[src/rtl/packet_dispatcher_rr.sv]
// Round-robin 1-to-N packet dispatcher: routes each whole in_last-delimited packet
// to one output channel through a single registered flit stage.
module packet_dispatcher_rr #(
  parameter int NUM_PORT   = 4,
  parameter int DATA_WIDTH = 64
) (
  input  logic                  clk,
  input  logic                  rst_n,
  input  logic                  dispatch_enable,
  input  logic [NUM_PORT-1:0]   single_mask,
  input  logic [NUM_PORT-1:0]   port_avail,
  input  logic                  in_valid,
  input  logic [DATA_WIDTH-1:0] in_data,
  input  logic                  in_last,
  output logic                  in_ready,
  output logic [NUM_PORT-1:0]   out_valid,
  output logic [DATA_WIDTH-1:0] out_data,
  output logic                  out_last,
  input  logic [NUM_PORT-1:0]   out_ready,
  output logic                  busy,
  output logic [NUM_PORT-1:0]   cur_port
);

  typedef enum logic [0:0] {
    IDLE_ST = 1'b0,
    LOCK_ST = 1'b1
  } state_t;

  localparam logic [NUM_PORT-1:0] ONE_HOT0 = {{(NUM_PORT-1){1'b0}}, 1'b1};

  function automatic logic [NUM_PORT-1:0] lowest_bit(input logic [NUM_PORT-1:0] v);
    return v & (~v + ONE_HOT0);
  endfunction

  // First requester at or above base, wrapping: subtract base in a doubled vector
  function automatic logic [NUM_PORT-1:0] rr_pick(input logic [NUM_PORT-1:0] req,
                                                  input logic [NUM_PORT-1:0] base);
    logic [2*NUM_PORT-1:0] dbl;
    logic [2*NUM_PORT-1:0] hit;
    dbl = {req, req};
    hit = dbl & ~(dbl - {{NUM_PORT{1'b0}}, base});
    return hit[NUM_PORT-1:0] | hit[2*NUM_PORT-1:NUM_PORT];
  endfunction

  function automatic logic [NUM_PORT-1:0] rotl1(input logic [NUM_PORT-1:0] v);
    return {v[NUM_PORT-2:0], v[NUM_PORT-1]};
  endfunction

  state_t                  state_r;
  state_t                  state_s;
  logic [NUM_PORT-1:0]     base_r;
  logic [NUM_PORT-1:0]     out_valid_r;
  logic [DATA_WIDTH-1:0]   out_data_r;
  logic                    out_last_r;
  logic [NUM_PORT-1:0]     cur_port_r;

  logic                    drain_s;
  logic                    reg_free_s;
  logic [NUM_PORT-1:0]     eligible_s;
  logic [NUM_PORT-1:0]     grant_s;
  logic [NUM_PORT-1:0]     target_s;
  logic                    in_ready_s;
  logic                    accept_s;

  assign drain_s    = |(out_valid_r & out_ready);
  assign reg_free_s = ~(|out_valid_r) | drain_s;
  assign grant_s    = rr_pick(eligible_s, base_r);
  assign accept_s   = in_valid & in_ready_s;

  // Eligibility, handshake readiness and flit target for the current state
  always_comb begin
    eligible_s = {NUM_PORT{1'b0}};
    in_ready_s = 1'b0;
    target_s   = cur_port_r;
    if (dispatch_enable) begin
      eligible_s = port_avail;
    end else begin
      eligible_s = lowest_bit(single_mask) & port_avail;
    end
    if (state_r == IDLE_ST) begin
      in_ready_s = reg_free_s & (|eligible_s);
      target_s   = grant_s;
    end else begin
      in_ready_s = reg_free_s;
      target_s   = cur_port_r;
    end
  end

  // Packet lock tracking: head without last locks, last flit unlocks
  always_comb begin
    state_s = state_r;
    case (state_r)
      IDLE_ST: begin
        if (accept_s && !in_last) begin
          state_s = LOCK_ST;
        end else begin
          state_s = IDLE_ST;
        end
      end
      LOCK_ST: begin
        if (accept_s && in_last) begin
          state_s = IDLE_ST;
        end else begin
          state_s = LOCK_ST;
        end
      end
      default: state_s = IDLE_ST;
    endcase
  end

  // Output flit register, packet target and round-robin base
  always_ff @(posedge clk or negedge rst_n) begin
    if (!rst_n) begin
      state_r     <= IDLE_ST;
      base_r      <= ONE_HOT0;
      out_valid_r <= {NUM_PORT{1'b0}};
      out_data_r  <= {DATA_WIDTH{1'b0}};
      out_last_r  <= 1'b0;
      cur_port_r  <= {NUM_PORT{1'b0}};
    end else begin
      state_r <= state_s;
      if (accept_s) begin
        out_valid_r <= target_s;
        out_data_r  <= in_data;
        out_last_r  <= in_last;
        if (state_r == IDLE_ST) begin
          cur_port_r <= grant_s;
        end
        if (in_last) begin
          base_r <= rotl1(target_s);
        end
      end else if (drain_s) begin
        out_valid_r <= {NUM_PORT{1'b0}};
      end
    end
  end

  assign in_ready  = in_ready_s;
  assign out_valid = out_valid_r;
  assign out_data  = out_data_r;
  assign out_last  = out_last_r;
  assign busy      = (state_r == LOCK_ST);
  assign cur_port  = cur_port_r;

endmodule

[config.mk]
export PLATFORM = asap7
export DESIGN_NAME = packet_dispatcher_rr
export DESIGN_NICKNAME = d
export VERILOG_FILES = /design/src/rtl/packet_dispatcher_rr.sv
export SDC_FILE = /design/constraint.sdc
export NUM_CORES = 1
export LEC_CHECK = 0
export BUFFER_PORTS_ARGS = -buffer_cell BUFx2_ASAP7_75t_R
export CORE_ASPECT_RATIO = 0.7
export CORE_MARGIN = 1.5
export CORE_UTILIZATION = 50
export CORNER = WC
export CTS_BUF_LIST = BUFx8_ASAP7_75t_R
export CTS_CLUSTER_SIZE = 16
export DETAILED_ROUTE_END_ITERATION = 10
export GPL_ROUTABILITY_DRIVEN = 1
export PLACE_DENSITY_LB_ADDON = 0.05
export SKIP_CTS_REPAIR_TIMING = 1
export SLEW_MARGIN = 20
export SYNTH_ARGS = -nofsm -noshare
export SYNTH_HDL_FRONTEND = slang
export SYNTH_SLANG_ARGS = --single-unit
[constraint.sdc]
# times in ps, capacitances in fF
create_clock -name clk -period 740 [get_ports clk]
set_input_delay 0 -clock clk [delete_from_list [all_inputs] [get_ports clk]]
set_output_delay 0 -clock clk [all_outputs]
set_load 1 [all_outputs]
Word-level counts from Yosys, hierarchy flattened
Cells that the tools add are included.
{"block": "op_classes", "reduce_logical": 8, "n_bitwise": 12, "n_mux": 8, "n_addsub": 2}
{"op": "$mux W4", "n": 4}
{"op": "$and A4 B4 Y4", "n": 3}
{"op": "$reduce_or A4 Y1", "n": 3}
{"op": "$and A8 B8 Y8", "n": 1}
{"op": "$not A8 Y8", "n": 1}
{"op": "$sub A8 B4 Y8", "n": 1}
{"op": "$add A4 B1 Y4 const B", "n": 1}
{"op": "$not A4 Y4", "n": 1}
{"op": "$or A4 B4 Y4", "n": 1}
{"op": "$mux W1", "n": 3}
{"op": "$and A1 B1 Y1", "n": 2}
{"op": "$logic_and A1 B1 Y1", "n": 2}
{"op": "$not A1 Y1", "n": 2}
{"op": "$pmux W1 S2", "n": 1}
{"op": "$reduce_and A2 Y1", "n": 1}
{"op": "$reduce_bool A2 Y1", "n": 1}
{"op": "$logic_not A1 Y1", "n": 1}
{"op": "$or A1 B1 Y1", "n": 1}
{"block": "word_totals", "wordCells": 36, "output_inout_bits": 75, "input_bits": 81, "regBits": 78}

Longest topological paths before layout
{"block": "logic_depth", "depth_word": 12, "ltp_mapped": 11, "depth_no_buf": 10}

Worst setup path after synthesis
OpenSTA, ideal clock, no wires.
{"block": "synth_timing", "kind": "register -> register", "from": "reg base_r[0]", "to": "reg cur_port_r[2], in the netlist cur_port[2]", "stages_incl_launch_ff": 11, "t_arrival_ps": 480.1, "period_less_slack_ps": 513.4, "required_time_ps": 706.7, "path_buffers": 1, "setup_time_ps": 33.3, "path_slack_ps": 226.6, "cell_sequence": "DFFASRHQNx1 INVx1 NAND2x1 FAx1 INVx1 AO222x2 AO32x1 AOI211x1 OA211x2 AO32x1 BUFx2"}
{"block": "synth_via", "elab_chain_cells": 5}
{"element": "from (decl)", "line_no": "51", "source": "logic [NUM_PORT-1:0] base_r;"}
{"element": "from (signal assigned)", "line_no": "130", "source": "base_r <= rotl1(target_s);"}
{"element": "$sub A8 B4 Y8", "line_no": "41", "source": "hit = dbl & ~(dbl - {{NUM_PORT{1'b0}}, base});"}
{"element": "$not A8 Y8", "line_no": "41"}
{"element": "$and A8 B8 Y8", "line_no": "41"}
{"element": "$or A4 B4 Y4", "line_no": "42", "source": "return hit[NUM_PORT-1:0] | hit[2*NUM_PORT-1:NUM_PORT];"}
{"element": "$mux W4"}
{"element": "to (signal assigned)", "line_no": "119", "source": "cur_port_r <= {NUM_PORT{1'b0}};"}
{"element": "to (signal assigned)", "line_no": "127", "source": "cur_port_r <= grant_s;"}
{"element": "to (decl)", "line_no": "55", "source": "logic [NUM_PORT-1:0] cur_port_r;"}
Every way passes these cells.
A chain may end at the register's enable or synchronous reset.

Worst setup path in the final report
Same ends and word-level chain as after synthesis.

==> results.sh <==
export IMPL_fin_crit_ps=514
export IMPL_grt_usage_pct=8.54
export IMPL_reg2reg_to="cur_port[2]$_DFFE_PN0P_"
export IMPL_dp_cells=666
export IMPL_gp_congestion=0.573
export IMPL_cp_depth=9
export IMPL_vdd_drop_max_uv=1620
export IMPL_vias=4551
export IMPL_hpwl_microns=988
export IMPL_hold_viol=0
export IMPL_worstPathCellList="INVx1 -> NAND2x1 -> FAx1 -> INVx1 -> AO222x2 -> AO32x1 -> AOI211x1 -> OA211x2 -> AO32x1"
export IMPL_final_cell_mix="BUFx2 (233), INVx1 (86), DFFASRHQNx1 (78), TIEHIx1 (78), AND2x2 (70)"
export IMPL_fp_row_count=32
export IMPL_rr_worst_depth=9
export IMPL_routedWlPerCell_microns=1.79
export IMPL_maxCapViolations=0
export IMPL_dieArea_sq_um=184
export IMPL_rsz0062_at_grt="no"
export IMPL_ios=156
export IMPL_clockBufferDepth=2
export IMPL_p_total_w=0.000522
export IMPL_end_kind="flop"
export IMPL_ant_nets=0
export IMPL_worstHoldPathType="input pin to flop"
export IMPL_tightest_slew_ps=144
export IMPL_leakagePower_nw=794
export IMPL_outcome="finished, final reports clean"
export IMPL_path_delay_family="compound AO/OA/AOI/OAI gates"
export IMPL_cts_buffers=9
export IMPL_first_pass_iters=4
export IMPL_critical_path_required_ps=787
export IMPL_port_buffers=155
export IMPL_ys_ff_latch=78
export IMPL_syn_instance_count=380
export IMPL_die_w_microns=15.6
export IMPL_postSynthAreaPerCell_sq_um=0.146
export IMPL_grt_max_degree=51
export IMPL_worstPathMaxFanout=3
export IMPL_fillCellCount=557
export IMPL_cts_sinks=78
export IMPL_path_buf_inv=2
export IMPL_drtIter0Drc=54
export IMPL_syn_to_final_growth_pct=42.4
export IMPL_skew_ps=4.31
export IMPL_insertion_delay_ps=76
export IMPL_path_clk_slew_ps=26
export IMPL_cp_start_kind="flop"
export IMPL_crit_end="cur_port[2]$_DFFE_PN0P_"
export IMPL_relSlewSlack_pct=55.0
export IMPL_synth_distinct_cells=30
export IMPL_whs_ps=1.63
export IMPL_start_util_pct=51.2
export IMPL_drive_gt1_share_pct=55.5
export IMPL_critPathSlowestCell="DFFASRHQNx1"
export IMPL_cpPeakStageDelay_ps=95
export IMPL_crit_path_start="base_r[0]$_DFFE_PN1P_"
export IMPL_totalWireLength_microns=1360
export IMPL_synth_area_sq_um=55.4
export IMPL_cts_root_buffer="BUFx8"
export IMPL_overflow=0
export IMPL_grt_pass1_wl_microns=2000
export IMPL_htree_levels=3
export IMPL_fmax_mhz=1950
export IMPL_path_class="flop to flop"
export IMPL_powerDensity_nw_per_um2=6610
export IMPL_fin_setup_tns_ps=0
export IMPL_final_common_cell="BUFx2"
export IMPL_timing_critical_path_arrival_ps=561
export IMPL_finalMaxSlewViolations=0
export IMPL_reg2reg_slack_ps=226
export IMPL_fin_ws_ps=226
export IMPL_ys_warn_count=1
export IMPL_viasPerCell=5.99
export IMPL_fin_cells=760
export IMPL_core_area_sq_um=108
export IMPL_r2r_start="base_r[0]$_DFFE_PN1P_"
export IMPL_cts_tree="built"
export IMPL_final_nets=774
export IMPL_first_global_vias=3892
export IMPL_drc=0
export IMPL_dieHeight_microns=11.8
export IMPL_dp_slack_ps=229
export IMPL_setup_violations_final=0
export IMPL_post_route_period_util_pct=69.4
export IMPL_antenna_cells=0
export IMPL_ys_seq_area_share_pct=53.4
registers in the layout, indices dropped and copies added (netlist names):
register   flops
out_data      64
base_r         4
cur_port       4
out_valid      4
busy           1
out_last       1
power breakdown:
part / internal, W / switching [W] / leakage (nW)
Clock: 0.0000385 / 0.0000358 / 39.7
Combinational: 0.000140 / 0.000123 / 573
Sequential: 0.000166 / 0.0000179 / 181
cell type report:
class	count	area, sq um	area share [%]
Sequential cell	78	29.6	37.5
Multi-Input combinational cell	196	19.7	25.0
Timing Repair Buffer	242	18.3	23.2
Tie cell	78	3.41	4.33
Inverter	86	3.78	4.79
Clock buffer	10	1.75	2.22
Clock inverter	6	0.452	0.573
Tap cell	64	1.87	2.37
routing by layer:
metal  global-route usage, %  wire [microns]  vias to the layer above
M1                         -               -                     1719
M2                      19.6             520                     2418
M3                      14.8             587                      316
M4                      4.53             163                       98
M5                      3.47              93                        0
M6                         0               0                        0
M7                         0               0                        -
worst register-to-register path: cells and delay by family, from the launching register on:
kind	cells	stage delay (ps)
AND/OR/NAND/NOR	1	21
AO/OA/AOI/OAI	5	239
flip-flops	1	95
buffers and inverters	2	56
adder cells (fa/ha/maj)	1	73
synthesized netlist by cell type (all sizes together):
cell	instances	area share, %
AOI21	4	0.84
AND4	2	0.37
AOI22	3	0.79
OA211	2	0.42
AND2	70	11
OR2	2	0.32
AOI211	1	0.32
AO21	73	13
AND3	1	0.16
FA	2	0.74
AO222	1	0.32
BUF	19	4.1
OAI21	1	0.21
INV	86	6.8
NOR3	1	0.53
NOR2	3	0.47
AO31	3	1.3
AO22	1	0.24
AO32	7	1.5
OAI22	1	0.26
TIEHI	1	0.079
OA21	6	1.1
NAND2	8	1.3
OR3	2	0.32
DFFASRHQN	78	53
OA22	2	0.53
stage by stage:
step / instance area [sq um] / utilization [%]
final: 78.9 / 72.9
after global routing: 78.9 / 72.9
after CTS: 73.1 / 67.5
after detailed placement: 70.9 / 65.5
after global placement: 70.0 / 64.7
after floorplan: 58.8 / -
how the worst min path moves through the flow:
stage	depth (start not counted)	from	slack, ps	end
2_1_floorplan	0	rst_n	-43	base_r[0]$_DFFE_PN1P_
3_3_place_gp	2	in_valid	48	cur_port[1]$_DFFE_PN0P_
3_5_place_dp	2	in_valid	48	cur_port[2]$_DFFE_PN0P_
4_1_cts	2	in_valid	-37	cur_port[2]$_DFFE_PN0P_
5_1_grt	4	in_data[63]	-0.05	out_data[63]$_DFFE_PN0P_
6_report	4	in_data[43]	2	out_data[43]$_DFFE_PN0P_
cells by family (layout without fill, tap and decap cells):
logic type               after synthesis  in the layout  synth area share (%)
buffers and inverters                105            344                  11.0
AO/OA/AOI/OAI                        105            105                  20.4
adder cells (fa/ha/maj)                2              2                 0.737
AND/OR/NAND/NOR                       89             89                  14.5
flip-flops                            78             78                  53.4
other                                  1             78                0.0790
(Power assumes the default switching activity.)
